**src/rtl/common_dffram_arb_pkg.sv**
```systemverilog
// Shared definitions for the DFF-RAM port-A arbiter.
package common_dffram_arb_pkg;

  // Controller state: serving requesters or sweeping the RAM with FLUSH_VALUE.
  typedef enum logic {
    SERVE = 1'b0,
    FLUSH = 1'b1
  } arb_state_e;

endpackage

```
**src/rtl/common_rr_arbiter_2.sv**
```systemverilog
// Two-way round-robin arbiter. The 1-bit pointer favours one requester when
// both are asking; after any grant it moves to the requester that lost out.
module common_rr_arbiter_2 (
  input  logic       clk,
  input  logic       reset,
  input  logic [1:0] req,
  input  logic       en,
  output logic [1:0] gnt
);

  logic ptr_q;
  logic ptr_d;

  // Grant selection: a lone requester always wins, a tie goes to the pointer.
  always_comb begin
    gnt = 2'b00;
    if (en) begin
      if (req == 2'b11) gnt = ptr_q ? 2'b10 : 2'b01;
      else              gnt = req;
    end
  end

  // Pointer moves to the non-granted requester whenever a grant is issued.
  always_comb begin
    ptr_d = ptr_q;
    if (gnt[0])      ptr_d = 1'b1;
    else if (gnt[1]) ptr_d = 1'b0;
  end

  // Pointer register; requester 0 is favoured out of reset.
  always_ff @(posedge clk) begin
    if (reset) ptr_q <= 1'b0;
    else       ptr_q <= ptr_d;
  end

endmodule

```
**src/rtl/common_dffram_porta_arb.sv**
```systemverilog
// Port-A front end for a DFF RAM: arbitrates two requesters onto a single
// RAM port with read latency 1, and sweeps the whole RAM with FLUSH_VALUE on
// request or automatically out of reset. Flush has priority over requests.
module common_dffram_porta_arb
  import common_dffram_arb_pkg::*;
#(
  parameter int                        RAM_DATA_WIDTH = 8,
  parameter int                        RAM_DEPTH      = 16,
  parameter logic [RAM_DATA_WIDTH-1:0] FLUSH_VALUE    = '0,
  parameter bit                        AUTO_FLUSH     = 1'b1,
  localparam int                       AW             = $clog2(RAM_DEPTH)
) (
  input  logic                      clk,
  input  logic                      reset,
  input  logic                      req_valid_0,
  output logic                      req_ready_0,
  input  logic                      req_write_0,
  input  logic [AW-1:0]             req_addr_0,
  input  logic [RAM_DATA_WIDTH-1:0] req_wdata_0,
  input  logic                      req_valid_1,
  output logic                      req_ready_1,
  input  logic                      req_write_1,
  input  logic [AW-1:0]             req_addr_1,
  input  logic [RAM_DATA_WIDTH-1:0] req_wdata_1,
  output logic                      rsp_valid_0,
  output logic                      rsp_valid_1,
  output logic [RAM_DATA_WIDTH-1:0] rsp_data,
  input  logic                      flush_req,
  output logic                      flush_busy,
  output logic [AW-1:0]             ram_addra,
  output logic                      ram_ena,
  output logic                      ram_wea,
  output logic [RAM_DATA_WIDTH-1:0] ram_dina,
  input  logic [RAM_DATA_WIDTH-1:0] ram_douta
);

  localparam logic [AW-1:0] LAST_ADDR = AW'(RAM_DEPTH - 1);

  arb_state_e                state_q, state_d;
  logic [AW-1:0]             cnt_q, cnt_d;
  logic [1:0]                rsp_valid_q;
  logic [RAM_DATA_WIDTH-1:0] rsp_data_q;
  logic [1:0]                gnt;
  logic [1:0]                rd_gnt;
  logic                      arb_en;

  // Requests are only considered while serving, out of reset, with no flush pending.
  assign arb_en = (state_q == SERVE) && !flush_req && !reset;

  common_rr_arbiter_2 u_arb (
    .clk   (clk),
    .reset (reset),
    .req   ({req_valid_1, req_valid_0}),
    .en    (arb_en),
    .gnt   (gnt)
  );

  assign rd_gnt = gnt & {~req_write_1, ~req_write_0};

  // Next-state and RAM port drive; the port is quiet while reset is held.
  always_comb begin
    state_d   = state_q;
    cnt_d     = cnt_q;
    ram_ena   = 1'b0;
    ram_wea   = 1'b0;
    ram_addra = '0;
    ram_dina  = '0;
    if (!reset) begin
      case (state_q)
        SERVE: begin
          if (flush_req) begin
            state_d = FLUSH;
          end else if (gnt[1]) begin
            ram_ena   = 1'b1;
            ram_wea   = req_write_1;
            ram_addra = req_addr_1;
            ram_dina  = req_wdata_1;
          end else if (gnt[0]) begin
            ram_ena   = 1'b1;
            ram_wea   = req_write_0;
            ram_addra = req_addr_0;
            ram_dina  = req_wdata_0;
          end
        end
        FLUSH: begin
          ram_ena   = 1'b1;
          ram_wea   = 1'b1;
          ram_addra = cnt_q;
          ram_dina  = FLUSH_VALUE;
          if (cnt_q == LAST_ADDR) begin
            cnt_d   = '0;
            state_d = SERVE;
          end else begin
            cnt_d = cnt_q + AW'(1);
          end
        end
        default: state_d = SERVE;
      endcase
    end
  end

  // State and flush counter registers; reset re-arms the auto flush.
  always_ff @(posedge clk) begin
    if (reset) begin
      state_q <= AUTO_FLUSH ? FLUSH : SERVE;
      cnt_q   <= '0;
    end else begin
      state_q <= state_d;
      cnt_q   <= cnt_d;
    end
  end

  // Read response: capture the combinational RAM output one cycle after a read grant.
  always_ff @(posedge clk) begin
    if (reset) begin
      rsp_valid_q <= 2'b00;
      rsp_data_q  <= '0;
    end else begin
      rsp_valid_q <= rd_gnt;
      if (|rd_gnt) rsp_data_q <= ram_douta;
    end
  end

  // Outputs are forced idle while reset is held, even if a response is in flight.
  assign req_ready_0 = gnt[0];
  assign req_ready_1 = gnt[1];
  assign rsp_valid_0 = rsp_valid_q[0] && !reset;
  assign rsp_valid_1 = rsp_valid_q[1] && !reset;
  assign rsp_data    = reset ? '0 : rsp_data_q;
  assign flush_busy  = (state_q == FLUSH) && !reset;

endmodule

```
**config.mk**
```make
export PLATFORM = asap7
export DESIGN_NAME = common_dffram_porta_arb
export DESIGN_NICKNAME = d
export VERILOG_FILES = /design/src/rtl/common_dffram_arb_pkg.sv /design/src/rtl/common_rr_arbiter_2.sv /design/src/rtl/common_dffram_porta_arb.sv
export SDC_FILE = /design/constraint.sdc
export NUM_CORES = 1
export LEC_CHECK = 0
export BUFFER_PORTS_ARGS = -buffer_cell BUFx2_ASAP7_75t_R
export CAP_MARGIN = 40
export CELL_PAD_IN_SITES_DETAIL_PLACEMENT = 1
export CELL_PAD_IN_SITES_GLOBAL_PLACEMENT = 1
export CORE_MARGIN = 1
export CORE_UTILIZATION = 31
export CORNER = TC
export CTS_BUF_LIST = BUFx8_ASAP7_75t_R
export CTS_CLUSTER_DIAMETER = 30
export DETAILED_ROUTE_END_ITERATION = 7
export HOLD_SLACK_MARGIN = 10.0
export PLACE_DENSITY_LB_ADDON = 0.1
export SYNTH_ARGS = -nofsm -noshare
export SYNTH_HDL_FRONTEND = slang
export SYNTH_HIERARCHICAL = 1
export SYNTH_MINIMUM_KEEP_SIZE = 0
export SYNTH_SLANG_ARGS = --single-unit
```
**constraint.sdc**
```tcl
# times in ps, capacitances in fF
create_clock -name clk -period 278 [get_ports clk]
set_clock_uncertainty 5 [all_clocks]
set_input_delay 13.9 -clock clk [delete_from_list [all_inputs] [get_ports clk]]
set_output_delay 13.9 -clock clk [all_outputs]
set_load 2 [all_outputs]
```
---- After elaboration in Yosys (flattened, before gate mapping) ----
Index checks and enable logic that the tools add are counted.
word-level totals
  latch bits .............................. 0
  output and inout bits ................... 27
  ROM bits ................................ 0
  bits in registers ....................... 16
  word-level logic and storage cells ...... 51
  RAM bits ................................ 0
  bits of input ports ..................... 39
  memories ................................ 0
cells by class
  shift operators ......................... 0
  div/mod/pow operators ................... 0
  multiply operators ...................... 0
  muxes and demuxes ....................... 30
  add/sub/neg operators ................... 1
  eq/ne operators ......................... 2
  reduce and logical (&&, ||, !) cells .... 9
  bitwise gates (word level) .............. 4
  magnitude comparators ................... 0
operator list
  kind                                                            number
  8-bit 2-to-1 mux                                                5
  4-bit 2-to-1 mux                                                5
  8-bit one-hot mux with 2 select lines                           1
  1-bit 2-to-1 mux                                                12
  4-bit one-hot mux with 2 select lines                           1
  2-bit 2-to-1 mux                                                3
  1-bit one-hot mux with 2 select lines                           3
  1-bit logical AND                                               5
  4-bit by 1-bit adder with 4-bit output (second input constant)  1
  4-bit == test (second input constant)                           1
  1-bit NOT                                                       3
  2-bit AND                                                       1
  2-bit == test (second input constant)                           1
  1-bit logical NOT                                               2
  2-bit nonzero test                                              1
  2-bit OR reduction                                              1

---- Depth between registers and ports, before layout ----
  word-level depth ........................ 9
  gate-level depth with buffers ........... 10
  mapped depth without buffers ............ 7

---- Modules after synthesis ----
Netlist, hierarchy kept.
by module, submodules not included
  module                   times used  area each (um^2)  cells each  seq. area each (um^2)
  common_dffram_porta_arb  1           15.382            132         4.374
  common_rr_arbiter_2      1           1.050             10          0.292

---- Worst setup path before layout ----
Ideal clock, no wire load.
  kind .................................... register to output
  from .................................... reg state_q
  to ...................................... out ram_wea
  cell stages (with the launch flop) ...... 11
  data required time ...................... 259.1 ps
  path buffers ............................ 3
  arrival time ............................ 298.7 ps
  setup slack ............................. -39.6 ps
  path through ............................ DFFHQNx1 BUFx6f INVx3 OR3x2 INVx6 OA211x2 BUFx2 BUFx2 NOR2x1 OA21x2 AOI211x1
on the way
  longest elaborated chain between the ends .. 9
ends and longest elaborated chain
  item                                   line                            source
  start, declared                        common_dffram_porta_arb.sv:39   arb_state_e state_q, state_d;
  start signal, assigned                 common_dffram_porta_arb.sv:105  state_q <= AUTO_FLUSH ? FLUSH : SERVE;
  start signal, assigned                 common_dffram_porta_arb.sv:108  state_q <= state_d;
  1-bit NOT                              n/a
  1-bit logical AND (2 in series)        common_dffram_porta_arb.sv:48   assign arb_en = (state_q == SERVE) && !flush_req && !reset;
  via arb_en                             common_dffram_porta_arb.sv:45   logic arb_en;
  2-bit 2-to-1 mux                       common_rr_arbiter_2.sv:17       if (en) begin
  via req_ready_0                        common_dffram_porta_arb.sv:16   output logic req_ready_0,
  1-bit 2-to-1 mux                       common_dffram_porta_arb.sv:78   end else if (gnt[0]) begin
  1-bit 2-to-1 mux                       common_dffram_porta_arb.sv:73   end else if (gnt[1]) begin
  1-bit 2-to-1 mux                       common_dffram_porta_arb.sv:71   if (flush_req) begin
  1-bit one-hot mux with 2 select lines  common_dffram_porta_arb.sv:69   case (state_q)
  1-bit 2-to-1 mux                       common_dffram_porta_arb.sv:68   if (!reset) begin
  end, declared                          common_dffram_porta_arb.sv:32   output logic ram_wea,
The timed path passes the listed nets, and every way through them passes these cells.

---- Worst setup path in the final report ----
  from .................................... reg state_q
  to ...................................... out ram_wea
on the way
  longest elaborated chain between the ends .. 9
ends and longest elaborated chain
  item                                     line
  1-bit NOT *                              n/a
  1-bit logical AND * (2 in series)        common_dffram_porta_arb.sv:48
  via arb_en                               common_dffram_porta_arb.sv:45
  2-bit 2-to-1 mux *                       common_rr_arbiter_2.sv:17
  1-bit 2-to-1 mux                         common_dffram_porta_arb.sv:78
  1-bit 2-to-1 mux *                       common_dffram_porta_arb.sv:73
  1-bit 2-to-1 mux *                       common_dffram_porta_arb.sv:71
  1-bit one-hot mux with 2 select lines *  common_dffram_porta_arb.sv:69
  1-bit 2-to-1 mux *                       common_dffram_porta_arb.sv:68
Mark *: on every way through the listed nets, which the timed path passes. The rest lies on a longest branch.

==> metrics.md <==
| Metric | Value |
|---|---|
| Kind of start point of the critical path | `flip-flop` |
| Final Cell Area | `25.5 sq um` |
| Psw | `0.0353 mW` |
| GRT overflow | `0` |
| I/O pin cnt | `66` |
| DR WL M4 | `30 um` |
| Slew @ Worst Pin | `86.5 ps` |
| Setup TNS | `-517 ps` |
| NumNets Final | `263` |
| Overall Power | `0.167 mW` |
| TritonCTS Buffers | `3` |
| Share of power burned in combinational logic | `0.142` |
| Top cells by area, synth | `DFFHQNx1 28%, OA21x2 8.7%, AND3x1 8.0%` |
| Synthesized Nets | `181` |
| Hold WC Path Type | `in2reg` |
| Period utilisation layout | `1.14` |
| Synth warn | `33` |
| Share of layout cells above drive strength 1 | `0.605` |
| Die H | `9.28 um` |
| Worst-path clk slew | `13 ps` |
| Worst Min Path Start | `flush_req` |
| Global-route wire length before repair | `775 um` |
| Leading area contributor after synthesis | `DFFHQNx1` |
| Starting Density | `0.323` |
| Post-synth top area share | `0.284` |
| Violations in the final reports | `negative setup slack` |
| Final Slew Violations | `0` |
| Gr usage total | `0.0696` |
| Initial DRC count | `54` |
| Status | `complete, but fails checks` |
| Vias in the first global route | `1692` |
| Post-synth cell types | `27` |
| Leakage | `28.9 nW` |
| Minimum clock period | `318 ps` |
| Arrival @ worst endpoint | `299 ps` |
| Synthesized area | `16.4 sq um` |
| CP startpoint | `state_q` |
| Clock root buffer | `BUFx8` |
| Finish-stage setup viols | `14` |
| Crit end category | `primary output` |
| Cells after Synth | `142` |
| CTS tree | `done` |
| Syn Area/Cell | `0.116 sq um` |
| Sequential power share | `0.428` |
| Synth Flop Type | `DFFHQNx1` |
| Drt drc | `0` |
| Number of fill cells | `408` |
| Internal power | `0.131 mW` |
| Die footprint | `86.1 sq um` |
| Crit Path Class | `reg2out` |
| Crit path required time | `259 ps` |
| M2 WL | `175 um` |
| Post-synth ARST share | `0` |
| Hold WS | `9.46 ps` |
| Slew headroom | `0.730` |
| Seq/Total Area, Yosys | `0.284` |
| Commonest non-fill, non-tap cell in the layout | `BUFx2` |
| Core area | `50.8 sq um` |
| Peak supply drop | `2.78 mV` |
| Synth Register Bits | `16` |
| Ant diodes | `0` |
| Worst-Skew Late Latency | `44 ps` |
| M3 wire len | `244 um` |
| Most frequent cells in the layout | `66 x BUFx2, 16 x DFFHQNx1, 16 x BUFx3, 15 x INVx1` |
| Routed wire per std cell | `1.74 um` |
| Via/cell ratio | `5.82` |
| Sw Ratio | `0.212` |
| Die Span X | `9.28 um` |
| Final Hold Fails | `0` |
| Post-DP HPWL | `374 um` |
| CTS Buffer Depth | `2` |
| Post-DRT Antenna Nets | `0` |
| Final WL | `478 um` |
| DP Area | `22.7 sq um` |
| Clock Sinks | `16` |
| Vias | `1601` |
| DR pass1 iterations | `4` |
| IO Port Bufs | `65` |
| Slack of the critical path | `-39.6 ps` |
| Row Count | `26` |
| Power per cell area | `6550 nW/um^2` |
| RePlAce Congestion | `0.507` |
| Setup WS pre-CTS | `-11.1 ps` |
| FMAX | `3.15 GHz` |
| Htree depth | `1` |
| Reg2Reg Launch Point | `state_q` |
| Largest net degree at the start of global routing | `17` |
| Layout area overhead | `55.0%` |
| RSZ-0062 raised after global routing | `true` |
| Max Cap Viol | `0` |
| Largest fanout on the critical path | `5` |
| Clock group share of total power | `0.430` |
[state kept, by name, indices dropped and copies added, names as in the netlist]
signal and cells:
u_arb/ptr_q 1, state_q 1, cnt_q 4, rsp_data_q 8, rsp_valid_q 2
[final timing paths]
check	to	slack, ps	depth (start not counted)
min	state_q	9	4
max	ram_wea	-40	9
max reg2reg	rsp_data_q[0]	13	7
min reg2reg	cnt_q[3]	69	2
[power by group through the flow]
| stage | Clock (mW) | Combinational, mW | Sequential [mW] |
|---|---|---|---|
| after floorplan | 0 | 0.00947 | 0.0730 |
| after global placement | 0 | 0.0208 | 0.0732 |
| after detailed placement | 0 | 0.0212 | 0.0733 |
| after CTS | 0.0730 | 0.0239 | 0.0713 |
| after global routing | 0.0749 | 0.0250 | 0.0713 |
| final | 0.0717 | 0.0237 | 0.0713 |
[synthesized netlist by cell type, types with 4 or more instances]
cell type  count
AND2x2         9
AND3x1        15
AO221x1        8
BUFx2         10
DFFHQNx1      16
INVx1         16
NAND2x1       12
NOR2x1        13
OA211x2        9
OA21x2        14
OAI22x1        4
[stage by stage]
stage           util  instances
2_1_floorplan      -        142
3_5_place_dp   0.447        256
3_3_place_gp   0.447        256
6_report       0.501        275
5_1_grt        0.501        275
4_1_cts        0.497        274
[timing repair]
action | in CTS | in global routing
hold buffers | 10 | 0
endpoints found under the hold margin | 9 | 0
endpoints found under the setup margin | 23 | 15
gates resized for setup | 22 | 2
cloned | 2 | 0
setup buffers | 2 | 1
pin swaps | 11 | 4
[worst max-delay path, stage by stage (launching register included)]
cell,delay (ps)
DFFHQNx1,61
INVx3,8
OR3x2,41
INVx6,12
OA211x2,34
BUFx6f,23
NOR2x2,9
OA21x2,27
AOI211x1,14
BUFx3,23
[final cells by class]
class                      count  area [sq um]  share of cell area
multi-input combinational     96          10.2               0.401
timing repair buffer          89          7.46               0.293
tap                           52          1.52              0.0595
sequential                    16          4.67               0.183
clock buffer                   4         0.700              0.0275
inverter                      18         0.919              0.0361
[logic make-up after synthesis]
family          synth area share
xor+xnor                 0.00976
flops                      0.284
buf+inv                    0.113
compound gates             0.303
simple gates               0.291
[layer usage]
layer,GRT usage,up-vias,part of all wire
M1,-,648,-
M2,0.132,830,0.37
M3,0.149,78,0.51
M4,0.0321,45,0.063
M5,0.0227,0,0.061
M6,0,0,0
M7,0,-,0
No activity file was read; power rests on OpenSTA's default activity.
